<file path="config.mk">
export PLATFORM = asap7
export DESIGN_NAME = ti_sbox_delta_stage
export DESIGN_NICKNAME = d
export VERILOG_FILES = /design/src/rtl/ti_sbox_delta_stage.sv
export SDC_FILE = /design/constraint.sdc
export NUM_CORES = 1
export LEC_CHECK = 0
export BUFFER_PORTS_ARGS = -buffer_cell BUFx2_ASAP7_75t_R
export CAP_MARGIN = 20
export CORE_MARGIN = 2.5
export CORE_UTILIZATION = 55
export CORNER = TC
export CTS_BUF_LIST = BUFx8_ASAP7_75t_R BUFx16f_ASAP7_75t_R
export CTS_CLUSTER_DIAMETER = 5
export CTS_CLUSTER_SIZE = 28
export DETAILED_ROUTE_END_ITERATION = 6
export PLACE_DENSITY = 0.78
export SYNTH_ARGS = -nofsm -noshare
export SYNTH_HDL_FRONTEND = slang
export SYNTH_SLANG_ARGS = --single-unit
</file>
<file path="constraint.sdc">
# times in ps, capacitances in fF
create_clock -name clk -period 960 [get_ports clk]
set_input_delay 192 -clock clk [delete_from_list [all_inputs] [get_ports clk]]
set_output_delay 192 -clock clk [all_outputs]
set_load 1 [all_outputs]
</file>
<file path="src/rtl/ti_sbox_delta_stage.sv">
// 5-share TI stage computing shares of the GF(2^4) norm mu*A^2 ^ A*B ^ B^2 ahead of the shared inverter.
// The output register doubles as the glitch barrier between the nonlinear layers.
module ti_sbox_delta_stage #(
    parameter logic [3:0] MU = 4'h8
) (
    input  logic        clk,
    input  logic        rst,
    input  logic        in_valid,
    output logic        in_ready,
    input  logic [7:0]  in_data_1,
    input  logic [7:0]  in_data_2,
    input  logic [7:0]  in_data_3,
    input  logic [7:0]  in_data_4,
    input  logic [7:0]  in_data_5,
    input  logic [19:0] rnd,
    output logic        out_valid,
    input  logic        out_ready,
    output logic [3:0]  out_delta_1,
    output logic [3:0]  out_delta_2,
    output logic [3:0]  out_delta_3,
    output logic [3:0]  out_delta_4,
    output logic [3:0]  out_delta_5,
    output logic [3:0]  out_hi_1,
    output logic [3:0]  out_hi_2,
    output logic [3:0]  out_hi_3,
    output logic [3:0]  out_hi_4,
    output logic [3:0]  out_hi_5,
    output logic [3:0]  out_lo_1,
    output logic [3:0]  out_lo_2,
    output logic [3:0]  out_lo_3,
    output logic [3:0]  out_lo_4,
    output logic [3:0]  out_lo_5
);
    localparam int NUM_SHARES = 5;

    function automatic logic [1:0] gf4_mul(input logic [1:0] a, input logic [1:0] b);
        return {a[1] & b[1] ^ a[1] & b[0] ^ a[0] & b[1], a[1] & b[1] ^ a[0] & b[0]};
    endfunction

    function automatic logic [1:0] gf4_mul_w(input logic [1:0] a);
        return {a[1] ^ a[0], a[1]};
    endfunction

    function automatic logic [1:0] gf4_sq(input logic [1:0] a);
        return {a[1], a[1] ^ a[0]};
    endfunction

    function automatic logic [3:0] gf16_mul(input logic [3:0] x, input logic [3:0] y);
        logic [1:0] hh;
        hh = gf4_mul(x[3:2], y[3:2]);
        return {hh ^ gf4_mul(x[3:2], y[1:0]) ^ gf4_mul(x[1:0], y[3:2]),
                gf4_mul_w(hh) ^ gf4_mul(x[1:0], y[1:0])};
    endfunction

    function automatic logic [3:0] gf16_sq(input logic [3:0] x);
        logic [1:0] hs;
        hs = gf4_sq(x[3:2]);
        return {hs, gf4_mul_w(hs) ^ gf4_sq(x[1:0])};
    endfunction

    // Lowest share index not touched by either operand; keeps cross terms non-complete.
    function automatic int other_share(input int j, input int k);
        int sel;
        sel = 0;
        for (int m = NUM_SHARES - 1; m >= 0; m--)
            if (m != j && m != k) sel = m;
        return sel;
    endfunction

    logic [NUM_SHARES-1:0][7:0] din;
    logic [NUM_SHARES-1:0][3:0] r_nib;
    logic [NUM_SHARES-1:0][3:0] d_pre;
    logic [NUM_SHARES-1:0][3:0] d_ref;
    logic [NUM_SHARES-1:0][3:0] delta_q, hi_q, lo_q;
    logic                       valid_q;
    logic                       xfer;

    assign din   = {in_data_5, in_data_4, in_data_3, in_data_2, in_data_1};
    assign r_nib = rnd;

    always_comb begin
        d_pre = '0;
        for (int j = 0; j < NUM_SHARES; j++) begin
            d_pre[(j + 1) % NUM_SHARES] ^= gf16_mul(MU, gf16_sq(din[j][7:4])) ^ gf16_sq(din[j][3:0]);
            for (int k = 0; k < NUM_SHARES; k++) begin
                if (j == k)
                    d_pre[(j + 1) % NUM_SHARES] ^= gf16_mul(din[j][7:4], din[k][3:0]);
                else
                    d_pre[other_share(j, k)] ^= gf16_mul(din[j][7:4], din[k][3:0]);
            end
        end
    end

    // Each r_n lands in shares n and n+1 (cyclically), so the refresh sums to zero.
    always_comb begin
        d_ref = '0;
        for (int n = 0; n < NUM_SHARES; n++)
            d_ref[n] = d_pre[n] ^ r_nib[n] ^ r_nib[(n + NUM_SHARES - 1) % NUM_SHARES];
    end

    assign in_ready = !valid_q || out_ready;
    assign xfer     = in_valid && in_ready;

    always_ff @(posedge clk) begin
        if (rst) begin
            valid_q <= 1'b0;
            delta_q <= '0;
            hi_q    <= '0;
            lo_q    <= '0;
        end else if (xfer) begin
            valid_q <= 1'b1;
            delta_q <= d_ref;
            for (int n = 0; n < NUM_SHARES; n++) begin
                hi_q[n] <= din[n][7:4];
                lo_q[n] <= din[n][3:0];
            end
        end else if (out_ready) begin
            valid_q <= 1'b0;
        end
    end

    assign out_valid = valid_q;
    assign {out_delta_5, out_delta_4, out_delta_3, out_delta_2, out_delta_1} = delta_q;
    assign {out_hi_5, out_hi_4, out_hi_3, out_hi_2, out_hi_1} = hi_q;
    assign {out_lo_5, out_lo_4, out_lo_3, out_lo_2, out_lo_1} = lo_q;
endmodule

</file>
After elaboration in Yosys (flattened, before gate mapping)
Index checks and enable logic that the tools add are counted.
{"block": "word_totals", "register_bits": 61, "inputBits": 64, "out_inout_bits": 62, "wordCells": 917}
{"block": "classes", "n_mux": 2, "bitwise": 895, "reduce_logical": 4}
{"operator": "1-bit AND", "n": 400}
{"operator": "1-bit XOR", "n": 365}
{"operator": "2-bit XOR", "n": 90}
{"operator": "4-bit XOR", "n": 40}
{"operator": "1-bit 2-to-1 mux", "n": 2}
{"operator": "2-bit nonzero test", "n": 1}
{"operator": "1-bit logical AND", "n": 1}
{"operator": "1-bit zero test", "n": 1}
{"operator": "1-bit logical OR", "n": 1}

Depth between registers and ports, before layout
Gate-level depths: netlist of run 1.
{"block": "logic_depth", "word_depth": 20, "mapped_depth": 12, "ltp_nobuf": 10}

Least setup slack after synthesis of run 1
Ideal clock, no wire load.
{"block": "synth_timing", "path_type": "input -> register", "start": "in in_data_4[4]", "end": "reg delta_q (netlist bit out_delta_1[1])", "setup_ps": 19.9, "arrival_time_ps": 507.5, "t_required_ps": 940.1, "path_slack_ps": 432.6, "path_stages": 11, "n_path_buf": 1, "path_cell_list": "BUFx2 > XOR2x2 > AND2x2 > XNOR2x2 > XNOR2x2 > XNOR2x2 > XNOR2x2 > AND3x2 > OR3x1 > AND3x1 > OA31x2"}
{"block": "synth_between", "elab_chain_cells": 13, "word_cells_on_any_way": 19, "cone_classes": "bitwise: 19"}
{"element": "start: declaration", "line_no": "13", "rtl": "input logic [7:0] in_data_4,"}
{"element": "1-bit AND", "line_no": "37", "rtl": "return {a[1] & b[1] ^ a[1] & b[0] ^ a[0] & b[1], a[1] & b[1] ^ a[0] & b[0]};"}
{"element": "1-bit XOR", "line_no": "37"}
{"element": "2-bit XOR", "line_no": "52", "rtl": "gf4_mul_w(hh) ^ gf4_mul(x[1:0], y[1:0])};"}
{"element": "4-bit XOR (2 in series)", "line_no": "89", "rtl": "d_pre[other_share(j, k)] ^= gf16_mul(din[j][7:4], din[k][3:0]);"}
{"element": "4-bit XOR *", "line_no": "89"}
{"element": "4-bit XOR *", "line_no": "84", "rtl": "d_pre[(j + 1) % NUM_SHARES] ^= gf16_mul(MU, gf16_sq(din[j][7:4])) ^ gf16_sq(din[j][3:0]);"}
{"element": "4-bit XOR * (3 in series)", "line_no": "89"}
{"element": "4-bit XOR *", "line_no": "87", "rtl": "d_pre[(j + 1) % NUM_SHARES] ^= gf16_mul(din[j][7:4], din[k][3:0]);"}
{"element": "4-bit XOR * (2 in series)", "line_no": "98", "rtl": "d_ref[n] = d_pre[n] ^ r_nib[n] ^ r_nib[(n + NUM_SHARES - 1) % NUM_SHARES];"}
{"element": "end signal: assignment", "line_no": "112", "rtl": "delta_q <= d_ref;"}
{"element": "end: declaration", "line_no": "74", "rtl": "logic [NUM_SHARES-1:0][3:0] delta_q, hi_q, lo_q;"}
Every way passes the cells marked *; elsewhere a longest branch is shown, timed or not.
A chain may end at the register's enable or synchronous reset.

Worst setup path in the final report of run 1
{"block": "layout_timing", "start": "in in_data_4[7]", "end": "reg delta_q (netlist bit out_delta_1[2])"}
{"block": "layout_between", "elab_chain_cells": 14, "word_cells_on_any_way": 28, "cone_classes": "bitwise: 28"}
{"element": "1-bit AND", "line_no": "37"}
{"element": "1-bit XOR", "line_no": "37"}
{"element": "2-bit XOR (2 in series)", "line_no": "51", "rtl": "return {hh ^ gf4_mul(x[3:2], y[1:0]) ^ gf4_mul(x[1:0], y[3:2]),"}
{"element": "4-bit XOR (2 in series)", "line_no": "89"}
{"element": "4-bit XOR *", "line_no": "89"}
{"element": "4-bit XOR *", "line_no": "84"}
{"element": "4-bit XOR * (3 in series)", "line_no": "89"}
{"element": "4-bit XOR *", "line_no": "87"}
{"element": "4-bit XOR * (2 in series)", "line_no": "98"}
Marks and branches as above.

==> results of run 1 <==
layout make-up:
class / count / area (um^2)
multi-input combinational: 923 / 113.0
tap: 118 / 3.441
inverter: 105 / 4.811
timing repair buffer: 126 / 9.200
clock inverter: 6 / 0.3353
fill: 1450 / 105.9
sequential: 61 / 17.79
clock buffer: 10 / 1.895
sequential cells by signal, indices dropped and copies added (netlist names):
name         cells
out_delta_1      4
out_delta_2      4
out_delta_3      4
out_delta_4      4
out_delta_5      4
out_hi_1         4
out_hi_2         4
out_hi_3         4
out_hi_4         4
out_hi_5         4
out_lo_1         4
out_lo_2         4
out_lo_3         4
out_lo_4         4
out_lo_5         4
out_valid        1
critical path: cells and delay by family:
kind,cells,cell delay [ps]
AO/OA/AOI/OAI,5,172
buffers and inverters,2,106
AND/OR/NAND/NOR,2,64
XOR/XNOR,2,52
synthesized netlist by cell type (11+ instances only):
| cell | number | area [um^2] |
|---|---|---|
| INVx1 | 94 | 4.112 |
| AND3x1 | 20 | 1.750 |
| OA211x2 | 144 | 16.80 |
| XNOR2x2 | 263 | 42.18 |
| AND2x2 | 146 | 12.77 |
| AO21x1 | 58 | 5.074 |
| NAND2x1 | 81 | 7.086 |
| BUFx2 | 64 | 4.666 |
| OR2x2 | 27 | 2.362 |
| OR3x1 | 11 | 0.9623 |
| XNOR2x1 | 21 | 3.674 |
| NOR2x1 | 27 | 2.362 |
| BUFx3 | 15 | 1.312 |
| DFFHQNx1 | 61 | 17.79 |
| XOR2x2 | 70 | 11.23 |
power breakdown:
group / internal (mW) / switching [mW] / leakage, nW / total [mW]
clock: 0.0404 / 0.0304 / 2.94 / 0.0708
combinational: 0.209 / 0.150 / 104 / 0.359
sequential: 0.0907 / 0.00264 / 13.8 / 0.0934
total: 0.340 / 0.183 / 121 / 0.523
metal layers:
metal  GRT usage  wire length (um)  up-vias
M1             -                 -     3877
M2        0.2393              1402     5864
M3        0.2044              1877     1044
M4       0.03831               641      140
M5       0.03058               181        2
M6             0                 1        0
M7             0                 0        -
worst min path at each step:
stage | endpoint | slack, ps | cells past startpoint
CTS | out_hi_2[2]$_SDFFE_PP0P_ | 76 | 2
floorplan | out_delta_3[3]$_SDFFE_PP0P_ | 78 | 2
detailed placement | out_hi_5[2]$_SDFFE_PP0P_ | 75 | 2
finish | out_hi_5[2]$_SDFFE_PP0P_ | 76 | 2
global route | out_hi_5[2]$_SDFFE_PP0P_ | 77 | 2
global placement | out_lo_1[0]$_SDFFE_PP0P_ | 75 | 2
kinds of logic after synthesis:
| kind of cell | count (synthesis) | synth area share |
|---|---|---|
| AO/OA/AOI/OAI | 246 | 0.1904 |
| buffers and inverters | 196 | 0.08952 |
| AND/OR/NAND/NOR | 323 | 0.1989 |
| XOR/XNOR | 354 | 0.3973 |
| flip-flops | 61 | 0.1238 |
stage by stage:
| step | instance area [um^2] | worst slack (ps) | std cells | util | power (mW) |
|---|---|---|---|---|---|
| final | 150.5 | 407.1 | 1349 | 0.5870 | 0.5232 |
| after CTS | 150.5 | 411.1 | 1349 | 0.5870 | 0.5216 |
| after global placement | 148.2 | 354.1 | 1333 | 0.5783 | 0.4501 |
| after floorplan | 143.7 | 432.6 | 1180 | - | 0.4071 |
| after detailed placement | 148.2 | 349.4 | 1333 | 0.5783 | 0.4522 |
| after global routing | 150.5 | 398.0 | 1349 | 0.5870 | 0.5370 |
==> results.py, run 1 <==
metrics = {
    "outcome": {
        "status": "completed",
    },
    "detailed_routing": {
        "postRouteAntennaNets": 0,
        "dr.pass1.iters": 4,
        "routed_wl_um": 4104,
        "drc": 0,
        "drtIter0Drc": 344,
        "viasPerCell": 8.100,
        "wl_per_cell_um": 3.042,
        "vias": 10927,
    },
    "clock_network": {
        "root_buffer": "BUFx8",
        "clk_transition_reported_paths_ps": 14,
        "numCtsBuffers": 9,
        "cts_sinks": 61,
        "postCtsHoldBufs": 0,
        "clk_latency_ps": 53,
        "cts_tree": "done",
        "cts_resized": 0,
        "clock_path_buffers": 2,
        "cts_max_level": 3,
        "cts_setup_buffers": 0,
    },
    "synth": {
        "ys.flop_type": "DFFHQNx1",
        "synthDistinctLibCells": 36,
        "yosysWarnings": 1,
        "synth-async-reset-ratio": 0,
        "ys_ff_latch": 61,
        "syn_inst": 1180,
        "synth_nets": 1244,
        "seq_area_frac_synth": 0.1238,
        "synth.avg_cell_area_um2": 0.1217,
        "syn_area_um2": 143.7,
    },
    "timing": {
        "fin_tns_setup_ps": 0,
        "hold_violations": 0,
        "slew-limit-headroom": 0.3363,
        "layout_min_cycle_time_ps": 552.9,
        "holdWs_ps": 75.56,
        "setup_viol_count_final": 0,
        "finalClockSkew_ps": 2.666,
        "slew_violations": 0,
        "timing.final.crit_share": 0.5759,
        "rsz0062_at_grt": "no",
        "worst_slew_pin_slew_ps": 212.4,
        "fmax_mhz": 1809,
    },
    "grt": {
        "grt_overflow_total": 0,
        "grt_usage": 0.1054,
        "grt_pass1_vias": 9219,
        "grt_max_degree": 83,
        "grt_first_pass_wirelength_um": 5868,
    },
    "pwr": {
        "p_leak_nw": 121.0,
        "powerDensity_nw_per_um2": 3477,
        "ir_drop_v": 0.001927,
    },
    "setup_path": {
        "reg2reg_from": "out_valid$_SDFFE_PP0P_",
        "cp-end-kind": "flip-flop",
        "critPathRequiredTime_ps": 1000,
        "max_stage_delay_ps": 55,
        "critPathCapture": "out_delta_1[2]$_SDFFE_PP0P_",
        "start_kind": "primary input",
        "reg2reg_depth": 4,
        "worstPathArrival_ps": 592,
        "path_common_cell": "OA211x2",
        "r2r_end": "out_hi_2[2]$_SDFFE_PP0P_",
        "worstPathCellList": "BUFx2 > INVx1 > OA211x2 > OA211x2 > OA21x2 > OA211x2 > OR3x1 > NAND2x1 > XNOR2x1 > XNOR2x1 > OA211x2",
        "crit_type": "primary input to flip-flop",
        "crit_start": "in_data_4[7]",
        "slowest_stage": "INVx1",
        "r2r_slack_ps": 639,
        "crit_path_max_fanout": 22,
    },
    "floorplanning": {
        "die_width_um": 21.16,
        "die_h_um": 21.16,
        "start_util": 0.5604,
        "die_area_um2": 447.8,
        "core_um2": 256.3,
        "num_rows": 59,
        "io_pins": 126,
    },
    "placement": {
        "port_buffers": 125,
        "dp_hpwl_um": 3011,
        "place_congestion": 0.6290,
    },
    "cells_and_area": {
        "antenna_cells": 0,
        "area_delta_synth_final_pct": 4.750,
        "layout_commonest_cell": "XNOR2x2",
        "layout.nets": 1290,
        "mostFrequentLayoutCells": "263 x XNOR2x2, 146 x AND2x2, 144 x OA211x2, 125 x BUFx2, 97 x INVx1",
        "drive_gt1_frac": 0.6588,
    },
    "run": {
        "drv_cap": 0,
    },
    "worst_hold_path": {
        "hold_class": "flip-flop to flip-flop",
        "min_from": "out_hi_5[2]$_SDFFE_PP0P_",
    },
}
(Power assumes the default switching activity.)
==> inputs of run 2 (changes only) <==
--- a/config.mk
+++ b/config.mk
@@ -14,7 +14,7 @@
 export CTS_CLUSTER_DIAMETER = 5
 export CTS_CLUSTER_SIZE = 28
 export DETAILED_ROUTE_END_ITERATION = 6
-export PLACE_DENSITY = 0.78
+export PLACE_DENSITY = 0.81
 export SYNTH_ARGS = -nofsm -noshare
 export SYNTH_HDL_FRONTEND = slang
 export SYNTH_SLANG_ARGS = --single-unit
==> constraint.sdc (replaced) <==
# times in ps, capacitances in fF
create_clock -name clk -period 465 [get_ports clk]
set_input_delay 93 -clock clk [delete_from_list [all_inputs] [get_ports clk]]
set_output_delay 93 -clock clk [all_outputs]
set_load 1 [all_outputs]
==> results.py, run 2 (same netlist as run 1, synthesis figures left out) <==
metrics = {
    "worst_hold_path": {
        "hold_class": "primary input to flip-flop",
        "min_from": "rst",
        "whs_endpoint": "out_valid$_SDFFE_PP0P_",
        "hold_depth": 2,
    },
    "setup_path": {
        "worstPathArrival_ps": 436,
        "cp-end-kind": "flip-flop",
        "worstPathCellList": "BUFx2 > AND2x2 > OR3x1 > OA211x2 > OA21x2 > OA211x2 > OR3x1 > AND3x2 > OR3x1 > AOI21x1 > OA31x2",
        "crit_path_max_fanout": 9,
        "crit_type": "primary input to flip-flop",
        "start_kind": "primary input",
        "r2r_slack_ps": 174,
        "r2r_end": "out_delta_4[2]$_SDFFE_PP0P_",
        "reg2reg_from": "out_valid$_SDFFE_PP0P_",
        "critPathRequiredTime_ps": 505,
        "max_stage_delay_ps": 41,
        "reg2reg_depth": 5,
        "slowest_stage": "OA211x2",
        "path_common_cell": "OR3x1",
    },
    "clock_network": {
        "cts_setup_buffers": 0,
        "cts_sinks": 61,
        "cts_resized": 0,
        "postCtsHoldBufs": 0,
        "clk_latency_ps": 53,
        "cts_max_level": 3,
        "numCtsBuffers": 9,
        "clk_transition_reported_paths_ps": 15,
        "clock_path_buffers": 2,
        "root_buffer": "BUFx8",
        "cts_tree": "done",
    },
    "grt": {
        "grt_pass1_vias": 9874,
        "grt_usage": 0.1073,
        "grt_overflow_total": 0,
        "grt_max_degree": 64,
        "grt_first_pass_wirelength_um": 6025,
    },
    "detailed_routing": {
        "dr.pass1.iters": 4,
        "vias": 11066,
        "postRouteAntennaNets": 0,
        "drtIter0Drc": 317,
        "wl_per_cell_um": 2.899,
        "viasPerCell": 7.728,
        "drc": 0,
        "routed_wl_um": 4152,
    },
    "timing": {
        "fin_tns_setup_ps": 0,
        "slew-limit-headroom": 0.4659,
        "timing.final.crit_share": 0.8527,
        "slew_violations": 0,
        "rsz0062_at_grt": "no",
        "setup_viol_count_final": 0,
        "finalClockSkew_ps": 2.867,
        "layout_min_cycle_time_ps": 396.5,
        "final.setup.worst_slack_ps": 68.51,
        "fmax_mhz": 2522,
        "hold_violations": 0,
        "worst_slew_pin_slew_ps": 170.9,
    },
    "floorplanning": {
        "die_width_um": 21.16,
        "die_area_um2": 447.8,
        "num_rows": 59,
        "core_um2": 256.3,
        "io_pins": 126,
        "start_util": 0.5604,
        "die_h_um": 21.16,
    },
    "pwr": {
        "p_switching_uw": 373.8,
        "clkPwrFrac": 0.149,
        "comb_power_share": 0.678,
        "powerDensity_nw_per_um2": 6992,
        "switching_share": 0.3364,
        "seq_power_share": 0.174,
        "power_mw": 1.111,
        "ir_drop_v": 0.003286,
        "p_leak_nw": 131.5,
        "p_int_uw": 737.2,
    },
    "cells_and_area": {
        "antenna_cells": 0,
        "layout.nets": 1374,
        "drive_gt1_frac": 0.6819,
        "layout_commonest_cell": "XNOR2x2",
        "mostFrequentLayoutCells": "263 x XNOR2x2, 146 x AND2x2, 144 x OA211x2, 125 x BUFx2, 95 x INVx1",
        "utilization": 0.6199,
        "finalNonFillerCells": 1432,
        "area_delta_synth_final_pct": 10.62,
    },
    "placement": {
        "dp_hpwl_um": 3304,
        "port_buffers": 125,
        "placed_cells": 1417,
        "place_congestion": 0.6414,
        "pre_cts_ws_ps": 12.15,
    },
    "run": {
        "drv_cap": 0,
    },
    "outcome": {
        "status": "completed",
    },
}
[run 2: cell types whose count changed in the layout (fill, tap and decap cells not counted), moves of 2 or more]
cell,before,now
INVx1,97,95
BUFx6f,0,13
INVx3,3,1
BUFx3,1,72
[run 2: stage by stage]
| stage | hold WS, ps | cell area (um^2) |
|---|---|---|
| global route | 47.47 | 158.9 |
| global placement | 75.48 | 156.4 |
| CTS | 48.29 | 158.9 |
| floorplan | 77.56 | 143.7 |
| detailed placement | 75.68 | 156.4 |
| finish | 49.08 | 158.9 |
[run 2: worst max-delay path, delay by kind of cell]
family | cells | cell delay (ps)
AO/OA/AOI/OAI | 5 | 149
AND/OR/NAND/NOR | 5 | 163
buffers and inverters | 1 | 29
[run 2: per-layer routing]
metal / global-route usage / routed length (um)
M7: 0 / 0
M6: 0 / 3
M5: 0.03154 / 192
M4: 0.04934 / 708
M3: 0.2124 / 1930
M2: 0.2290 / 1316
[run 2: how the worst max path moves through the flow]
stage / startpoint / endpoint / slack (ps) / cells after the start
after CTS: in_data_5[2] / out_delta_1[1]$_SDFFE_PP0P_ / 74 / 11
final: in_data_5[2] / out_delta_1[1]$_SDFFE_PP0P_ / 69 / 11
after global routing: in_data_5[2] / out_delta_1[1]$_SDFFE_PP0P_ / 66 / 11
after floorplan: in_data_4[4] / out_delta_1[1]$_SDFFE_PP0P_ / 37 / 11
after global placement: in_data_5[2] / out_delta_1[1]$_SDFFE_PP0P_ / 17 / 11
after detailed placement: in_data_5[2] / out_delta_1[1]$_SDFFE_PP0P_ / 12 / 11
[run 2: area by class of cell]
cell class	count	area [um^2]
Multi-Input combinational cell	923	113.0
Fill cell	1362	97.44
Sequential cell	61	17.79
Timing Repair Buffer	210	17.31
Inverter	105	4.811
Tap cell	118	3.441
Clock buffer	12	2.391
Clock inverter	3	0.1604
[run 2: power by group through the flow]
stage	registers (mW)	logic [mW]	clock network, mW
floorplan	0.197	0.643	0
CTS	0.193	0.751	0.165
global placement	0.197	0.743	0
finish	0.193	0.753	0.165
global route	0.194	0.777	0.171
detailed placement	0.198	0.751	0
==> inputs of run 3 (changes only) <==
--- a/config.mk
+++ b/config.mk
@@ -14,7 +14,8 @@
 export CTS_CLUSTER_DIAMETER = 5
 export CTS_CLUSTER_SIZE = 28
 export DETAILED_ROUTE_END_ITERATION = 6
-export PLACE_DENSITY = 0.81
+export PLACE_DENSITY = 0.78
+export RECOVER_POWER = 25
 export SYNTH_ARGS = -nofsm -noshare
 export SYNTH_HDL_FRONTEND = slang
 export SYNTH_SLANG_ARGS = --single-unit
==> constraint.sdc (replaced) <==
# times in ps, capacitances in fF
create_clock -name clk -period 500 [get_ports clk]
set_input_delay 100 -clock clk [delete_from_list [all_inputs] [get_ports clk]]
set_output_delay 100 -clock clk [all_outputs]
set_load 1 [all_outputs]
==> results.py, run 3 (same netlist as run 1, synthesis figures left out) <==
metrics = {
    "timing": {
        "setup_viol_count_final": 0,
        "layout_min_cycle_time_ps": 417.7,
        "finalClockSkew_ps": 2.598,
        "worst_slew_pin_slew_ps": 156.5,
        "slew-limit-headroom": 0.5110,
        "timing.final.crit_share": 0.8353,
        "holdWs_ps": 56.11,
        "fin_tns_setup_ps": 0,
        "hold_violations": 0,
        "fmax_mhz": 2394,
        "slew_violations": 0,
        "rsz0062_at_grt": "no",
    },
    "clock_network": {
        "root_buffer": "BUFx8",
        "cts_tree": "done",
        "cts_setup_buffers": 0,
        "clock_path_buffers": 2,
        "cts_max_level": 3,
        "clk_transition_reported_paths_ps": 16,
        "numCtsBuffers": 9,
        "clk_latency_ps": 53,
        "cts_resized": 0,
        "cts_sinks": 61,
        "postCtsHoldBufs": 0,
    },
    "pwr": {
        "clkPwrFrac": 0.158,
        "seq_power_share": 0.172,
        "p_switching_uw": 362.8,
        "comb_power_share": 0.671,
        "p_leak_nw": 129.0,
        "powerDensity_nw_per_um2": 6634,
        "power_mw": 1.042,
        "switching_share": 0.3481,
        "ir_drop_v": 0.003763,
        "p_int_uw": 679.4,
    },
    "setup_path": {
        "path_common_cell": "OA211x2",
        "crit_path_max_fanout": 11,
        "max_stage_delay_ps": 46,
        "critPathRequiredTime_ps": 541,
        "start_kind": "primary input",
        "cp-end-kind": "flip-flop",
        "reg2reg_from": "out_valid$_SDFFE_PP0P_",
        "crit_start": "in_data_5[6]",
        "worst-path-buf-inv": 2,
        "cp_top_family": "compound AO/OA/AOI/OAI gates",
        "worstPathCellList": "BUFx2 > INVx2 > OA211x2 > OA211x2 > OA21x2 > OA211x2 > OR3x1 > NAND2x1 > XNOR2x1 > XNOR2x1 > OA211x2",
        "slowest_stage": "OR3x1",
        "worstPathArrival_ps": 459,
        "crit_type": "primary input to flip-flop",
    },
    "floorplanning": {
        "io_pins": 126,
        "die_h_um": 21.16,
        "die_width_um": 21.16,
        "core_um2": 256.3,
        "start_util": 0.5604,
        "die_area_um2": 447.8,
        "num_rows": 59,
    },
    "grt": {
        "grt_pass1_vias": 9898,
        "grt_first_pass_wirelength_um": 6093,
        "grt_usage": 0.1094,
        "grt_max_degree": 41,
        "grt_overflow_total": 0,
    },
    "placement": {
        "dp_hpwl_um": 3346,
        "place_congestion": 0.6412,
        "port_buffers": 125,
    },
    "cells_and_area": {
        "antenna_cells": 0,
        "layout.nets": 1355,
        "area_delta_synth_final_pct": 9.378,
        "mostFrequentLayoutCells": "263 x XNOR2x2, 146 x AND2x2, 144 x OA211x2, 125 x BUFx2, 94 x INVx1",
        "drive_gt1_frac": 0.6782,
        "utilization": 0.6130,
        "layout_commonest_cell": "XNOR2x2",
    },
    "detailed_routing": {
        "routed_wl_um": 4237,
        "postRouteAntennaNets": 0,
        "drtIter0Drc": 299,
        "dr.pass1.iters": 4,
        "viasPerCell": 7.914,
        "vias": 11190,
        "wl_per_cell_um": 2.996,
        "drc": 0,
    },
    "worst_hold_path": {
        "min_from": "rst",
        "hold_class": "primary input to flip-flop",
    },
    "run": {
        "drv_cap": 0,
    },
    "outcome": {
        "status": "completed",
    },
}
## run 3: layout make-up
| class | count | area, um^2 |
|---|---|---|
| timing repair buffer | 191 | 15.12 |
| tap | 118 | 3.441 |
| fill | 1475 | 99.22 |
| inverter | 105 | 4.811 |
| clock inverter | 5 | 0.7436 |
| multi-input combinational | 923 | 113.0 |
| clock buffer | 11 | 2.216 |
| sequential | 61 | 17.79 |
## run 3: path summary, 6_finish.rpt
kind	endpoint	slack, ps	cells past startpoint
max	out_delta_1[2]$_SDFFE_PP0P_	82	11
min	out_valid$_SDFFE_PP0P_	56	2
max reg2reg	out_hi_2[2]$_SDFFE_PP0P_	201	5
min reg2reg	out_hi_5[1]$_SDFFE_PP0P_	75	2
## run 3: power by group through the flow
stage | sequential (mW) | combinational, mW | clock [mW]
after floorplan | 0.183 | 0.598 | 0
after global placement | 0.184 | 0.688 | 0
after detailed placement | 0.184 | 0.694 | 0
after CTS | 0.179 | 0.696 | 0.165
after global routing | 0.179 | 0.723 | 0.169
final | 0.179 | 0.699 | 0.164
## run 3: routing by layer
| layer | GRT usage | wire length, um | vias up |
|---|---|---|---|
| M7 | 0 | 0 | - |
| M6 | 0 | 0 | 2 |
| M5 | 0.03005 | 173 | 2 |
| M4 | 0.05053 | 720 | 147 |
| M3 | 0.2187 | 1984 | 1061 |
| M2 | 0.2323 | 1358 | 5970 |
| M1 | - | - | 4008 |
## run 3: metrics by stage
stage          area [um^2]  worst slack (ps)  std cells
6_report             157.1             82.35       1414
5_1_grt              157.1             82.37       1414
4_1_cts              157.1             90.82       1414
3_5_place_dp         154.2             29.17       1398
3_3_place_gp         154.2             33.30       1398
2_1_floorplan        143.7             64.60       1180
